`src/rtl/esc_pkg.sv`:
```
`default_nettype none
// +----------------------------------------------------------------------------+
// | Module : esc_pkg                                                           |
// | Shared types and sizing constants for the four-motor ESC pulse generator.  |
// | Rev    : 1.0                                                               |
// +----------------------------------------------------------------------------+
package esc_pkg;

  localparam int NUM_MOTORS = 4;
  localparam int THROTTLE_W = 8;

  typedef enum logic [1:0] {
    ARMING   = 2'd0,
    RUN      = 2'd1,
    FAILSAFE = 2'd2
  } esc_state_t;

  typedef logic [THROTTLE_W-1:0] throttle_t;

  // Widest pulse the arithmetic can produce, used for the elaboration check.
  function automatic longint max_pulse_cycles(input longint min_pulse, input longint step);
    return min_pulse + ((longint'(1) << THROTTLE_W) - 1) * step;
  endfunction

endpackage
`default_nettype wire

```
`src/rtl/esc_pulse_channel.sv`:
```
`default_nettype none
// +----------------------------------------------------------------------------+
// | Module : esc_pulse_channel                                                 |
// | One motor: active throttle register, pulse-width arithmetic, and the       |
// | registered compare against the shared frame counter.                       |
// | Rev    : 1.0                                                               |
// +----------------------------------------------------------------------------+
module esc_pulse_channel
  import esc_pkg::*;
#(
  parameter int CNT_W            = 20,
  parameter int MIN_PULSE_CYCLES = 40000,
  parameter int STEP_CYCLES      = 157
) (
  input  logic             clk,
  input  logic             reset,
  input  logic             i_load,
  input  logic             i_force_zero,
  input  throttle_t        i_shadow,
  input  logic [CNT_W-1:0] i_cnt,
  output logic             o_pulse
);

  localparam logic [CNT_W-1:0] c_MIN  = CNT_W'(MIN_PULSE_CYCLES);
  localparam logic [CNT_W-1:0] c_STEP = CNT_W'(STEP_CYCLES);

  throttle_t        r_active;
  logic             r_pulse;
  logic [CNT_W-1:0] w_pulse_cycles;

  // The top-level check guarantees the widest pulse is below the frame
  // length, so the counter width holds it without truncation.
  assign w_pulse_cycles = c_MIN + CNT_W'(r_active) * c_STEP;

  always_ff @(posedge clk or posedge reset) begin
    if (reset) begin
      r_active <= '0;
      r_pulse  <= 1'b0;
    end else begin
      if (i_force_zero) begin
        r_active <= '0;
      end else if (i_load) begin
        r_active <= i_shadow;
      end
      r_pulse <= (i_cnt < w_pulse_cycles);
    end
  end

  assign o_pulse = r_pulse;

endmodule
`default_nettype wire

```
`src/rtl/esc_pwm_gen.sv`:
```
`default_nettype none
// +----------------------------------------------------------------------------+
// | Module : esc_pwm_gen                                                       |
// | Four-channel servo-style ESC pulse generator with frame-aligned command    |
// | double buffering, power-up arming and loss-of-command failsafe.            |
// | Rev    : 1.0                                                               |
// +----------------------------------------------------------------------------+
module esc_pwm_gen
  import esc_pkg::*;
#(
  parameter int PERIOD_CYCLES    = 800000,
  parameter int MIN_PULSE_CYCLES = 40000,
  parameter int STEP_CYCLES      = 157,
  parameter int ARM_FRAMES       = 100,
  parameter int TIMEOUT_FRAMES   = 5
) (
  input  logic                             clk,
  input  logic                             reset,
  input  logic [NUM_MOTORS*THROTTLE_W-1:0] throttle_word,
  input  logic                             word_valid,
  output logic [NUM_MOTORS-1:0]            f_esc,
  output logic                             frame_start,
  output logic                             failsafe,
  output logic                             armed
);

  localparam int c_CNT_W = $clog2(PERIOD_CYCLES);
  localparam int c_ARM_W = $clog2(ARM_FRAMES + 1);
  localparam int c_WD_W  = $clog2(TIMEOUT_FRAMES + 1);

  localparam logic [c_CNT_W-1:0] c_CNT_LAST = c_CNT_W'(PERIOD_CYCLES - 1);
  localparam logic [c_ARM_W-1:0] c_ARM_LAST = c_ARM_W'(ARM_FRAMES - 1);
  localparam logic [c_WD_W-1:0]  c_WD_LAST  = c_WD_W'(TIMEOUT_FRAMES - 1);

  generate
    if (max_pulse_cycles(longint'(MIN_PULSE_CYCLES), longint'(STEP_CYCLES))
        >= longint'(PERIOD_CYCLES)) begin : g_bad_pulse_range
      $fatal(1, "esc_pwm_gen: MIN_PULSE_CYCLES + 255*STEP_CYCLES must be below PERIOD_CYCLES");
    end
    if ((ARM_FRAMES < 1) || (TIMEOUT_FRAMES < 1)) begin : g_bad_frame_counts
      $fatal(1, "esc_pwm_gen: ARM_FRAMES and TIMEOUT_FRAMES must be at least 1");
    end
  endgenerate

  logic [c_CNT_W-1:0]              r_cnt;
  logic [NUM_MOTORS*THROTTLE_W-1:0] r_shadow;
  esc_state_t                      r_state;
  logic [c_ARM_W-1:0]              r_arm_cnt;
  logic [c_WD_W-1:0]               r_wd;
  logic                            r_seen;
  logic                            r_frame_start;
  logic                            r_failsafe;
  logic                            r_armed;

  logic w_boundary;
  logic w_wd_expire;
  logic w_run_next;
  logic w_force_zero;

  assign w_boundary  = (r_cnt == c_CNT_LAST);
  assign w_wd_expire = !r_seen && (r_wd == c_WD_LAST);

  // Channels only follow the shadow when the frame after this boundary is RUN;
  // every other outcome (arming, entering or staying in failsafe) forces zero.
  assign w_run_next   = ((r_state == RUN) && !w_wd_expire) ||
                        ((r_state == FAILSAFE) && r_seen);
  assign w_force_zero = w_boundary && !w_run_next;

  always_ff @(posedge clk or posedge reset) begin
    if (reset) begin
      r_cnt         <= '0;
      r_shadow      <= '0;
      r_state       <= ARMING;
      r_arm_cnt     <= '0;
      r_wd          <= '0;
      r_seen        <= 1'b0;
      r_frame_start <= 1'b0;
      r_failsafe    <= 1'b0;
      r_armed       <= 1'b0;
    end else begin
      r_frame_start <= (r_cnt == '0);

      if (word_valid) begin
        r_shadow <= throttle_word;
      end

      if (w_boundary) begin
        r_cnt  <= '0;
        // A word on the boundary cycle belongs to the frame that starts next.
        r_seen <= word_valid;
        case (r_state)
          ARMING: begin
            r_arm_cnt <= r_arm_cnt + c_ARM_W'(1);
            if (r_arm_cnt == c_ARM_LAST) begin
              r_state    <= RUN;
              r_armed    <= 1'b1;
              r_failsafe <= 1'b0;
            end
          end
          RUN: begin
            if (r_seen) begin
              r_wd <= '0;
            end else begin
              r_wd <= r_wd + c_WD_W'(1);
              if (w_wd_expire) begin
                r_state    <= FAILSAFE;
                r_failsafe <= 1'b1;
              end
            end
          end
          FAILSAFE: begin
            if (r_seen) begin
              r_state    <= RUN;
              r_wd       <= '0;
              r_failsafe <= 1'b0;
            end
          end
          default: begin
            r_state    <= ARMING;
            r_arm_cnt  <= '0;
            r_armed    <= 1'b0;
            r_failsafe <= 1'b0;
          end
        endcase
      end else begin
        r_cnt <= r_cnt + c_CNT_W'(1);
        if (word_valid) begin
          r_seen <= 1'b1;
        end
      end
    end
  end

  generate
    for (genvar i = 0; i < NUM_MOTORS; i++) begin : g_channel
      esc_pulse_channel #(
        .CNT_W            (c_CNT_W),
        .MIN_PULSE_CYCLES (MIN_PULSE_CYCLES),
        .STEP_CYCLES      (STEP_CYCLES)
      ) u_channel (
        .clk          (clk),
        .reset        (reset),
        .i_load       (w_boundary),
        .i_force_zero (w_force_zero),
        .i_shadow     (r_shadow[i*THROTTLE_W +: THROTTLE_W]),
        .i_cnt        (r_cnt),
        .o_pulse      (f_esc[i])
      );
    end
  endgenerate

  assign frame_start = r_frame_start;
  assign failsafe    = r_failsafe;
  assign armed       = r_armed;

endmodule
`default_nettype wire

```
`config.mk`:
```
export PLATFORM = asap7
export DESIGN_NAME = esc_pwm_gen
export DESIGN_NICKNAME = d
export VERILOG_FILES = /design/src/rtl/esc_pkg.sv /design/src/rtl/esc_pulse_channel.sv /design/src/rtl/esc_pwm_gen.sv
export SDC_FILE = /design/constraint.sdc
export NUM_CORES = 1
export LEC_CHECK = 0
export BUFFER_PORTS_ARGS = -buffer_cell BUFx2_ASAP7_75t_R
export CORE_ASPECT_RATIO = 0.7
export CORE_MARGIN = 0.75
export CORE_UTILIZATION = 49
export CORNER = TC
export CTS_BUF_LIST = BUFx4_ASAP7_75t_R BUFx8_ASAP7_75t_R
export DETAILED_ROUTE_END_ITERATION = 6
export PLACE_DENSITY = 0.74
export SLEW_MARGIN = 20
export SYNTH_ARGS = -nofsm -noshare
export SYNTH_HDL_FRONTEND = slang
export SYNTH_SLANG_ARGS = --single-unit
```
`constraint.sdc`:
```
# times in ps, capacitances in fF
create_clock -name clk -period 1740 [get_ports clk]
set_input_delay 522 -clock clk [delete_from_list [all_inputs] [get_ports clk]]
set_output_delay 522 -clock clk [all_outputs]
set_load 2 [all_outputs]
```
Word-level counts from Yosys, hierarchy flattened --
Cells that the tools add are included.
Operators by class: add/sub/neg operators 7, $mul 4, div/mod/pow operators 0, magnitude comparators 4, equal/unequal tests 9, shift operators 0, mux-type cells 27, bitwise logic cells 1, reduce and logical (&&, ||, !) cells 18
Operator list (count):
- $lt 20x20->1 | 4
- $add 16x16->17 const A | 4
- $mul 8x8->16 const B | 4
- $mux 8 | 8
- $add 20x1->20 const B | 1
- $eq 20x20->1 const B | 1
- $logic_not 20->1 | 1
- $mux 20 | 1
- $pmux 7 s2 | 1
- $mux 2 | 4
- $ne 2x2->1 const B | 4
- $add 7x1->7 const B | 1
- $eq 7x7->1 const B | 1
- $mux 1 | 7
- $mux 3 | 2
- $pmux 2 s3 | 1
- $pmux 3 s2 | 1
- $reduce_and 3->1 | 2
- $reduce_bool 2->1 | 3
- $reduce_and 5->1 | 1
- $logic_and 1x1->1 | 4
- $add 3x1->3 const B | 1
- $eq 3x3->1 const B | 1
- $logic_not 1->1 | 3
- other kinds (9) | 9
Storage, ports and cells: bits in registers 104, bits in latches 0, bits in writable memories 0, ROM bits 0, bits of input ports 35, memories kept 0

Depth between registers and ports, before layout --
Gate-level depths: netlist (run 1).
word-level depth 8, gate-level depth with buffers 21

Cells and area by module --
A second synthesis (run 1) with hierarchy kept.
Second synthesis, totals: cell total of the unflattened synthesis 1701, area, all modules 207.648 sq um
Modules (own cells, without submodules):
- esc_pulse_channel at g_channel[0].u_channel ... | times used 3, cells each 343, area each 40.474 sq um, sequential area each 3.412 sq um
- esc_pwm_gen | times used 1, cells each 366, area each 49.630 sq um, sequential area each 25.398 sq um
- esc_pulse_channel at g_channel[1].u_channel | times used 1, cells each 306, area each 36.596 sq um, sequential area each 3.412 sq um

Worst setup path before layout (run 1) --
OpenSTA, ideal clock, no wires.
path kind register -> register, from register g_channel[0].u_channel.r_active[1], to register g_channel[0].u_channel.r_pulse, arrival time 813.5 ps, path slack 918.0 ps, stages on the path, launching flop included 19, path buffers 1, period minus slack after synthesis 822.0 ps, path through DFFASRHQNx1 > BUFx2 > INVx1 > FAx1 > FAx1 > FAx1 > FAx1 > INVx1 > FAx1 > AND2x2 > AO21x1 > AO221x1 > OA211x2 > MAJx2 > MAJx2 > OR3x1 > AO21x1 > OR3x1 > OA211x2
On the way: longest elaborated chain between the ends 3
RTL lines:
- from (decl) | line esc_pulse_channel.sv:27 | throttle_t r_active;
- from (signal assigned) | line esc_pulse_channel.sv:43 | r_active <= i_shadow;
- $mul 8x8->16 | line esc_pulse_channel.sv:33 | assign w_pulse_cycles = c_MIN + CNT_W'(r_active) * c_STEP;
- $add 16x16->17 | line esc_pulse_channel.sv:33
- $lt 20x20->1 | line esc_pulse_channel.sv:45 | r_pulse <= (i_cnt < w_pulse_cycles);
- to (signal assigned) | line esc_pulse_channel.sv:45
- to (decl) | line esc_pulse_channel.sv:28 | logic r_pulse;
Every way passes these cells. A chain may end at the register's enable or synchronous reset.

Worst setup path in the final report (run 1) --
from register g_channel[0].u_channel.r_active[3], to register g_channel[0].u_channel.r_pulse
The elaborated chain is that of the path after synthesis.

==> results of run 1 <==
==> Yosys cell counts, types with 2 or more instances <==
master / number
AND2x2: 52
OA21x2: 82
AOI22x1: 3
XOR2x2: 67
XNOR2x2: 116
AO22x1: 9
AOI211x1: 4
OR3x1: 54
OA31x2: 9
OA22x2: 14
OAI22x1: 36
OA33x2: 3
FAx1: 68
AO21x1: 63
INVx1: 115
OR4x1: 11
OAI21x1: 16
AND3x1: 38
OA222x2: 3
OR2x2: 41
OA211x2: 30
AO211x2: 2
AOI21x1: 7
AO32x1: 14
XNOR2x1: 4
AO31x2: 2
NAND2x1: 71
BUFx2: 68
BUFx3: 2
DFFASRHQNx1: 103
AND4x1: 12
NOR2x1: 39
AO221x1: 8
INVx2: 2
MAJx2: 46
==> worst min-delay path by stage <==
stage | end | slack (ps)
2_1_floorplan | r_cnt[0] | 44
5_1_grt | g_channel[1].u_channel.r_active[1] | 57
3_3_place_gp | g_channel[0].u_channel.r_active[7] | 57
3_5_place_dp | g_channel[0].u_channel.r_active[7] | 58
6_report | g_channel[1].u_channel.r_active[1] | 54
4_1_cts | g_channel[1].u_channel.r_active[1] | 55
==> final cells by class <==
type                            count  area, µm²  area share [%]
Clock buffer                        9       1.57           0.904
Clock inverter                      7      0.904           0.519
Inverter                          118       5.26            3.02
Multi-Input combinational cell    931        116            66.4
Sequential cell                   103       39.0            22.4
Tap cell                          112       3.27            1.87
Tie cell                          103       4.51            2.59
Timing Repair Buffer               48       4.07            2.33
==> kinds of logic after synthesis <==
kind of cell	synth area share [%]
compound gates	22.3
fa+ha+maj	12.1
simple gates	17.5
xor+xnor	18.2
flops	23.6
other cells	0.0265
buf+inv	6.35
==> report_power, final <==
| part | switching (mW) | total (mW) | internal, mW |
|---|---|---|---|
| clock | 0.0276 | 0.0477 | 0.0201 |
| combinational | 0.00521 | 0.00919 | 0.00382 |
| sequential | 0.00185 | 0.0499 | 0.0480 |
==> critical path: stages, from the launching register on <==
cell         delay, ps
DFFASRHQNx1        104
INVx1               63
FAx1                93
FAx1               102
FAx1                94
FAx1                56
INVx1               24
FAx1                81
AND2x2              32
AO21x1              27
AO221x1             32
OA211x2             37
MAJx2               30
MAJx2               28
OR3x1               29
AO21x1              22
OR3x1               28
OA211x2             35
==> registers in the layout, summed over array words and instances (netlist names), 2 cells and up <==
signal / count
r_arm_cnt: 7
r_cnt: 20
r_shadow: 32
r_state: 2
r_wd: 3
g_channel.u_channel.r_active: 32
g_channel.u_channel.o_pulse: 4
==> through the flow <==
| stage | worst slack, ps | cells | util [%] |
|---|---|---|---|
| after global routing | 764 | 1431 | 52.6 |
| final | 814 | 1431 | 52.6 |
| after CTS | 811 | 1429 | 52.4 |
| after global placement | 840 | 1413 | 51.6 |
| after detailed placement | 820 | 1413 | 51.6 |
| after floorplan | 918 | 1326 | - |
==> cell usage in the layout (no fill, tap or decap), drive strengths merged, types with 16 or more instances in the layout <==
master | Yosys | final
XNOR2 | 120 | 120
NOR2 | 39 | 39
OR3 | 54 | 54
INV | 118 | 124
DFFASRHQN | 103 | 103
OA211 | 30 | 30
MAJ | 46 | 46
AND3 | 38 | 38
NAND2 | 71 | 71
OAI22 | 36 | 36
BUF | 71 | 57
OAI21 | 16 | 16
OR2 | 42 | 42
FA | 68 | 68
AND2 | 52 | 52
TIEHI | 1 | 103
XOR2 | 67 | 67
AO21 | 63 | 63
OA21 | 82 | 82
==> routing by layer <==
| metal | up-vias | GRT usage [%] |
|---|---|---|
| M1 | 4097 | - |
| M5 | 0 | 1.11 |
| M6 | 0 | 0 |
| M7 | - | 0 |
| M2 | 6258 | 22.4 |
| M4 | 50 | 1.77 |
| M3 | 576 | 17.4 |
==> impl_metrics.py, run 1 <==
metrics = {
    "setup_path": {
        "critPathCapture": "g_channel[0].u_channel.o_pulse",
        "required_ps": 1791,
        "r2r_setup_slack_ps": 814,
        "crit_type": "flop to flop",
        "crit_fanout": 13,
        "rr_worst_depth": 17,
        "startpoint": "g_channel[0].u_channel.r_active[3]",
        "reg2reg_from": "g_channel[0].u_channel.r_active[3]",
        "worst_setup_path_end_kind": "flop",
        "startpoint_type": "flop",
        "r2r-end": "g_channel[0].u_channel.o_pulse",
        "cp.arrival_ps": 977,
    },
    "pwr": {
        "ir_drop_v": 0.000431,
        "finalPower_mw": 0.107,
        "leakage_nw": 175,
        "p_per_area_mw_per_mm2": 613,
    },
    "clock_network": {
        "cts.sinks": 103,
        "clk_pin_slew_ps": 24,
        "clockBufferDepth": 2,
        "htree_levels": 3,
        "clk_latency_ps": 59,
        "root_buffer": "BUFx8",
        "cts_tree": "built",
        "cts_made_buffers": 9,
        "hold_buffers": 0,
        "post_cts_resized": 0,
        "cts_setup_buffers": 0,
    },
    "timing": {
        "slew_violations": 0,
        "setup_tns_ps": 0,
        "rsz0062_at_grt": "false",
        "skew_ps": 5.51,
        "setup_viol": 0,
        "relSlewSlack_pct": 24.8,
        "period_needed_ps": 926,
        "worst_pin_slew_ps": 241,
        "hold_violations": 0,
        "fin_crit_sh_pct": 53.2,
        "fmax_mhz": 1080,
        "holdWs_ps": 54.0,
    },
    "worst_hold_path": {
        "whs_path_depth": 1,
        "hp-class": "flop to flop",
        "worstHoldStart": "r_shadow[9]",
    },
    "status": {
        "outcome": "complete, no violations",
    },
    "detailed_routing": {
        "vias": 10981,
        "routedWlPerCell_um": 1.95,
        "first_pass_iters": 4,
        "m3_length_um": 1370,
        "drt-initial-drc-count": 362,
        "drc": 0,
        "wl_m2_um": 1160,
        "wl_m4_um": 225,
        "via_per_inst": 7.67,
        "ant_nets": 0,
        "top_layer_used": "M5",
        "wl_um": 2790,
    },
    "floorplanning": {
        "rows": 56,
        "io_pins": 42,
        "initial_utilization_pct": 49.8,
        "die-area_um2": 395,
        "coreArea_um2": 331,
        "die_h_um": 16.9,
        "die_w_um": 23.4,
    },
    "layout": {
        "nNetsFinal": 1417,
        "fillers": 1644,
        "drive_gt1_share_pct": 40.8,
        "areaGrowthSynthToFinish_pct": 5.47,
        "n_antenna_cell": 0,
        "stdcell_area_um2": 174,
    },
    "synthesis": {
        "ys_ff_latch": 103,
        "synth_ff_type": "DFFASRHQNx1",
        "yosysTopAreaCell": "DFFASRHQNx1",
        "ys_top_cells_by_area": "DFFASRHQNx1 (24%), XNOR2x2 (11%), FAx1 (8.4%), XOR2x2 (6.5%), OA21x2 (5.1%)",
        "yosys.cell_types.count": 45,
        "ys_seq_area_share_pct": 23.6,
        "netlist_instances": 1224,
        "async_reset_ff_share_pct": 100,
        "yosysWarnings": 1,
        "syn_area_um2": 165,
        "syn_area_per_cell_um2": 0.135,
        "synth_top_area_share_pct": 23.6,
    },
    "placement": {
        "dp_hpwl_um": 2180,
        "gp_congestion": 0.578,
        "port_buffers": 41,
        "dpl-instance-area_um2": 171,
    },
    "run": {
        "cap_violations": 0,
    },
    "global_route": {
        "grt_pass1_wl_um": 4700,
        "grt_pass1_vias": 10174,
        "grtUsageTotal_pct": 8.77,
        "gr-total-overflow": 0,
        "grt_max_degree": 73,
    },
}
No activity file was read; power rests on OpenSTA's default activity.
==> inputs of run 2 (changes only) <==
ABC_AREA = 1   (was not set)
PLACE_DENSITY = 0.73   (was 0.74)
clock period = 871 ps   (was 1740 ps; I/O delays follow)
==> run 2 against run 1 <==
Critical endpoint is now g_channel[3].u_channel.o_pulse. Critical path type unchanged. Count of clock-buffer cells in the layout up 1. Worst setup slack lost 730 ps. Critical path depth is the same.
==> impl_metrics.py, run 2 <==
metrics = {
    "status": {
        "outcome": "complete, no violations",
    },
    "clock_network": {
        "htree_levels": 3,
        "cts_made_buffers": 9,
        "cts_setup_buffers": 0,
        "root_buffer": "BUFx8",
        "clk_latency_ps": 58,
        "cts.sinks": 103,
        "post_cts_resized": 0,
        "clockBufferDepth": 2,
        "clk_pin_slew_ps": 21,
        "cts_tree": "built",
        "hold_buffers": 0,
    },
    "floorplanning": {
        "die-area_um2": 419,
        "rows": 58,
        "die_h_um": 17.4,
        "io_pins": 42,
        "die_w_um": 24.2,
        "coreArea_um2": 354,
        "initial_utilization_pct": 49.7,
    },
    "setup_path": {
        "worst_setup_path_end_kind": "flop",
        "startpoint": "g_channel[3].u_channel.r_active[2]",
        "crit_buf_inv": 3,
        "slowest_delay_ps": 130,
        "critPathSlowestCell": "FAx1",
        "crit_type": "flop to flop",
        "required_ps": 912,
        "cp_common_cell": "FAx1",
        "startpoint_type": "flop",
        "critPathTopFamily": "adder cells",
        "cp_cell_sequence": "INVx1 > FAx1 > FAx1 > FAx1 > FAx1 > INVx1 > FAx1 > INVx1 > NOR3x1 > OAI21x1 > NAND2x1 > NOR2x1 > AOI21x1 > OAI21x1 > NAND3x1 > NOR2x1 > NOR2x2",
        "crit_fanout": 6,
        "rr_worst_depth": 17,
        "cp.arrival_ps": 828,
        "reg2reg_from": "g_channel[3].u_channel.r_active[2]",
        "cp_num_cells": 17,
    },
    "layout": {
        "fin_util_pct": 52.3,
        "areaGrowthSynthToFinish_pct": 5.24,
        "drive_gt1_share_pct": 25.0,
        "final_cell_mix": "INVx1 (204), NOR2x1 (166), XOR2x2 (131), NAND2x1 (122), OAI21x1 (109)",
        "n_antenna_cell": 0,
        "fillers": 1824,
        "nNetsFinal": 1637,
        "top_regs": "g_channel.u_channel.r_active: 32 flops, r_shadow: 32 flops, r_cnt: 20 flops",
        "mostFrequentLayoutCell": "INVx1",
    },
    "timing": {
        "holdWs_ps": 64.7,
        "fin_crit_sh_pct": 90.4,
        "worst_pin_slew_ps": 218,
        "setup_tns_ps": 0,
        "skew_ps": 4.74,
        "setup_viol": 0,
        "fmax_mhz": 1270,
        "rsz0062_at_grt": "false",
        "relSlewSlack_pct": 32.0,
        "fin_ws_ps": 83.9,
        "hold_violations": 0,
        "slew_violations": 0,
        "period_needed_ps": 787,
    },
    "pwr": {
        "leakage_nw": 182,
        "ir_drop_v": 0.000793,
        "p_per_area_mw_per_mm2": 1110,
        "finalPower_mw": 0.205,
    },
    "global_route": {
        "grt_pass1_wl_um": 5250,
        "gr-total-overflow": 0,
        "grt_pass1_vias": 10897,
        "grtUsageTotal_pct": 9.52,
        "grt_max_degree": 75,
    },
    "synthesis": {
        "async_reset_ff_share_pct": 100,
        "synth_top_area_share_pct": 22.2,
        "ys_top_cells_by_area": "DFFASRHQNx1 (22%), XOR2x2 (12%), NOR2x1 (8.2%), FAx1 (7.9%), OAI21x1 (7.2%)",
        "netlist_instances": 1432,
        "yosys.cell_types.count": 43,
        "syn_area_um2": 176,
        "syn_area_per_cell_um2": 0.123,
        "ys_seq_area_share_pct": 22.2,
        "synth_ff_type": "DFFASRHQNx1",
        "ys_ff_latch": 103,
        "yosysTopAreaCell": "DFFASRHQNx1",
        "yosysMostFrequentCell": "INVx1",
        "yosysWarnings": 1,
        "synth_commonest_cells": "INVx1 (205), NOR2x1 (166), XOR2x2 (131), NAND2x1 (122), OAI21x1 (109)",
    },
    "detailed_routing": {
        "routedWlPerCell_um": 1.91,
        "ant_nets": 0,
        "vias": 11536,
        "drt-initial-drc-count": 221,
        "via_per_inst": 6.97,
        "wl_um": 3150,
        "drc": 0,
        "first_pass_iters": 4,
    },
    "worst_hold_path": {
        "hp-class": "flop to flop",
        "worstHoldStart": "r_shadow[16]",
        "whs_path_depth": 2,
    },
    "run": {
        "cap_violations": 0,
    },
    "placement": {
        "port_buffers": 41,
        "gp_congestion": 0.580,
        "dp_hpwl_um": 2590,
        "place_ws_ps": 89.3,
    },
}
## run 2: changes by cell type after synthesis, sizes merged, moves of 32 or more
cell   previous run  this run
INV             118       217
OAI22            36         4
XNOR2           120        29
OA21             82        20
XOR2             67       133
AOI21             7        80
OAI21            16       109
NOR2             39       170
NAND2            71       132
## run 2: cells by family (layout without fill, tap and decap cells)
| group | after synthesis | count (layout) | synth area share [%] |
|---|---|---|---|
| AO/OA/AOI/OAI | 311 | 311 | 19.3 |
| adder cells (fa/ha/maj) | 87 | 87 | 9.30 |
| buffers and inverters | 278 | 282 | 8.44 |
| flip-flops | 103 | 103 | 22.2 |
| other | 1 | 103 | 0.0248 |
| XOR/XNOR | 162 | 162 | 14.8 |
| AND/OR/NAND/NOR | 490 | 490 | 26.0 |
## run 2: tightest hold or removal path: stages (launching register included)
cell and delay [ps]:
DFFASRHQNx1 58, OR3x1 20, OAI21x1 7
## run 2: worst paths after layout
| kind | slack (ps) | endpoint |
|---|---|---|
| worst min register to register | 65 | g_channel[2].u_channel.r_active[0] |
| worst max register to register | 84 | g_channel[3].u_channel.o_pulse |
| worst min-delay path | 65 | g_channel[2].u_channel.r_active[0] |
| min in group asynchronous | 213 | r_shadow[13] |
| max in group asynchronous | 512 | r_cnt[5] |
| worst max-delay path | 84 | g_channel[3].u_channel.o_pulse |
## run 2: area by class of cell
type                    instances  area (µm²)  share of cell area [%]
multi-input cells            1050         122                    65.9
flip-flops and latches        103        39.0                    21.1
inverters                     217        9.80                    5.29
tie cells                     103        4.51                    2.43
repair buffers                 50        4.36                    2.35
well taps                     116        3.38                    1.82
clock buffers                  10        1.68                   0.905
clock inverters                 5       0.423                   0.228
## run 2: routing by layer
layer | track usage (%) | wire [µm] | part of all wire, %
M2 | 24.7 | 1320 | 42
M3 | 18.3 | 1480 | 47
M4 | 2.29 | 320 | 10
M5 | 1.25 | 36 | 1.1
M6 | 0 | 0 | 0
M7 | 0 | 0 | 0
## run 2: stage by stage
stage	area (µm²)	instances
6_report	185	1654
5_1_grt	185	1654
4_1_cts	184	1650
3_5_place_dp	182	1635
3_3_place_gp	182	1635
2_1_floorplan	181	1534
## run 2: where the power goes
group	leakage [nW]	internal [mW]	total [mW]	switching, mW
logic	163	0.00649	0.0172	0.0105
registers	16.1	0.0934	0.0965	0.00311
clock network	2.75	0.0401	0.0914	0.0512
==> inputs of run 3 (changes only) <==
--- a/config.mk
+++ b/config.mk
@@ -16,2 +16,3 @@
 export PLACE_DENSITY = 0.73
+export RECOVER_POWER = 50
 export SLEW_MARGIN = 20
--- a/constraint.sdc
+++ b/constraint.sdc
@@ -4,2 +4,2 @@
 set_output_delay 261.3 -clock clk [all_outputs]
-set_load 2 [all_outputs]
+set_load 0.5 [all_outputs]
==> run 3 against run 2 <==
Global-route usage stayed put. Worst setup slack hardly changed. Highest routed layer unchanged. Wire length stayed put.
==> impl_metrics.py, run 3 (synthesis results as in run 2) <==
metrics = {
    "status": {
        "outcome": "complete, no violations",
    },
    "timing": {
        "fin_crit_sh_pct": 90.4,
        "period_needed_ps": 787,
        "fin_ws_ps": 83.9,
        "rsz0062_at_grt": "false",
        "setup_viol": 0,
        "holdWs_ps": 64.7,
        "skew_ps": 4.69,
        "slew_violations": 0,
        "worst_pin_slew_ps": 218,
        "fmax_mhz": 1270,
        "hold_violations": 0,
        "setup_tns_ps": 0,
        "relSlewSlack_pct": 31.9,
    },
    "global_route": {
        "grt_pass1_wl_um": 5250,
        "gr-total-overflow": 0,
        "grt_pass1_vias": 10897,
        "grt_max_degree": 75,
        "grtUsageTotal_pct": 9.52,
    },
    "pwr": {
        "switching_share_pct": 31.7,
        "p_per_area_mw_per_mm2": 1110,
        "finalPower_mw": 0.204,
        "combPwrFrac_pct": 8.0,
        "ir_drop_v": 0.000793,
        "intPower_mw": 0.139,
        "p_switching_mw": 0.0647,
        "power_frac_seq_pct": 47.3,
        "leakage_nw": 181,
        "pwr-share-clk_pct": 44.7,
    },
    "setup_path": {
        "rr_worst_depth": 17,
        "critPathSlowestCell": "FAx1",
        "cp_cell_sequence": "INVx1 > FAx1 > FAx1 > FAx1 > FAx1 > INVx1 > FAx1 > INVx1 > NOR3x1 > OAI21x1 > NAND2x1 > NOR2x1 > AOI21x1 > OAI21x1 > NAND3x1 > NOR2x1 > NOR2x2",
        "r2r-end": "g_channel[3].u_channel.o_pulse",
        "crit_type": "flop to flop",
        "cp_common_cell": "FAx1",
        "crit_fanout": 6,
        "slowest_delay_ps": 130,
        "worst_setup_path_end_kind": "flop",
        "reg2reg_from": "g_channel[3].u_channel.r_active[2]",
        "startpoint_type": "flop",
        "r2r_setup_slack_ps": 84,
        "required_ps": 912,
        "cp.arrival_ps": 828,
    },
    "clock_network": {
        "root_buffer": "BUFx8",
        "post_cts_resized": 0,
        "cts_tree": "built",
        "cts_made_buffers": 9,
        "cts_setup_buffers": 0,
        "cts.sinks": 103,
        "clk_latency_ps": 58,
        "clk_pin_slew_ps": 21,
        "hold_buffers": 0,
        "htree_levels": 3,
        "clockBufferDepth": 2,
    },
    "placement": {
        "port_buffers": 41,
        "place_ws_ps": 89.3,
        "dp_hpwl_um": 2590,
        "gp_congestion": 0.580,
    },
    "run": {
        "cap_violations": 0,
    },
    "layout": {
        "final_cell_mix": "INVx1 (205), NOR2x1 (166), XOR2x2 (131), NAND2x1 (123), OAI21x1 (109)",
        "top_regs": "g_channel.u_channel.r_active: 32 flops, r_shadow: 32 flops, r_cnt: 20 flops",
        "n_antenna_cell": 0,
        "nNetsFinal": 1637,
        "mostFrequentLayoutCell": "INVx1",
        "drive_gt1_share_pct": 24.8,
        "fillers": 1829,
        "areaGrowthSynthToFinish_pct": 4.90,
    },
    "floorplanning": {
        "io_pins": 42,
        "die_h_um": 17.4,
        "rows": 58,
        "die_w_um": 24.2,
        "initial_utilization_pct": 49.7,
        "coreArea_um2": 354,
        "die-area_um2": 419,
    },
    "worst_hold_path": {
        "worstHoldStart": "r_shadow[16]",
        "min_to": "g_channel[2].u_channel.r_active[0]",
        "hp-class": "flop to flop",
        "whs_path_depth": 2,
    },
    "detailed_routing": {
        "ant_nets": 0,
        "first_pass_iters": 4,
        "routedWlPerCell_um": 1.91,
        "drc": 0,
        "via_per_inst": 6.98,
        "drt-initial-drc-count": 221,
        "vias": 11537,
        "wl_um": 3150,
    },
}
==> run 3: cell count changes in the layout (fill, tap and decap cells not counted) <==
cell	delta
BUFx2	+3
INVx1	+1
BUFx3	-1
BUFx16f	-2
INVx3	-1
NAND2x1	+1
NAND2x2	-1
==> run 3: worst max-delay path by stage <==
| stage | startpoint | end | slack [ps] | cells past startpoint |
|---|---|---|---|---|
| after detailed placement | g_channel[3].u_channel.r_active[2] | g_channel[3].u_channel.o_pulse | 89 | 17 |
| after floorplan | g_channel[3].u_channel.r_active[2] | g_channel[3].u_channel.o_pulse | 169 | 18 |
| final | g_channel[3].u_channel.r_active[2] | g_channel[3].u_channel.o_pulse | 84 | 17 |
| after global placement | g_channel[3].u_channel.r_active[2] | g_channel[3].u_channel.o_pulse | 113 | 17 |
| after CTS | g_channel[3].u_channel.r_active[2] | g_channel[3].u_channel.o_pulse | 87 | 17 |
| after global routing | g_channel[3].u_channel.r_active[2] | g_channel[3].u_channel.o_pulse | 48 | 17 |
==> run 3: critical path: cells and delay by family, from the launching register on <==
family,cells,cell delay (ps)
flip-flops,1,88
AND/OR/NAND/NOR,6,112
buffers and inverters,3,113
AO/OA/AOI/OAI,3,52
adder cells (fa/ha/maj),5,403
==> run 3: per-layer routing <==
metal	track usage (%)	wire [µm]	up-vias
M1	-	-	4442
M2	24.7	1320	6427
M3	18.3	1480	620
M4	2.29	320	48
M5	1.25	36	0
M6	0	0	0
M7	0	0	-
==> run 3: power groups by stage <==
stage	sequential, mW	clock, mW	combinational (mW)
2_1_floorplan	0.0988	0	0.0123
3_3_place_gp	0.0991	0	0.0160
3_5_place_dp	0.0992	0	0.0161
4_1_cts	0.0966	0.0922	0.0162
5_1_grt	0.0968	0.0970	0.0176
6_report	0.0965	0.0913	0.0163
==> run 3: final cells by class <==
type                            instances  area [µm²]  area share, %
Tie cell                              103        4.51           2.44
Timing Repair Buffer                   50        3.85           2.08
Clock buffer                           10        1.68          0.908
Clock inverter                          5       0.423          0.229
Inverter                              217        9.77           5.29
Sequential cell                       103        39.0           21.1
Multi-Input combinational cell       1050         122           66.1
Tap cell                              116        3.38           1.83
==> run 3: through the flow <==
step	utilization (%)	instance area, µm²	cells
2_1_floorplan	-	181	1534
3_3_place_gp	51.5	182	1635
3_5_place_dp	51.5	182	1635
5_1_grt	52.1	185	1654
6_report	52.1	185	1654
4_1_cts	52.0	184	1650
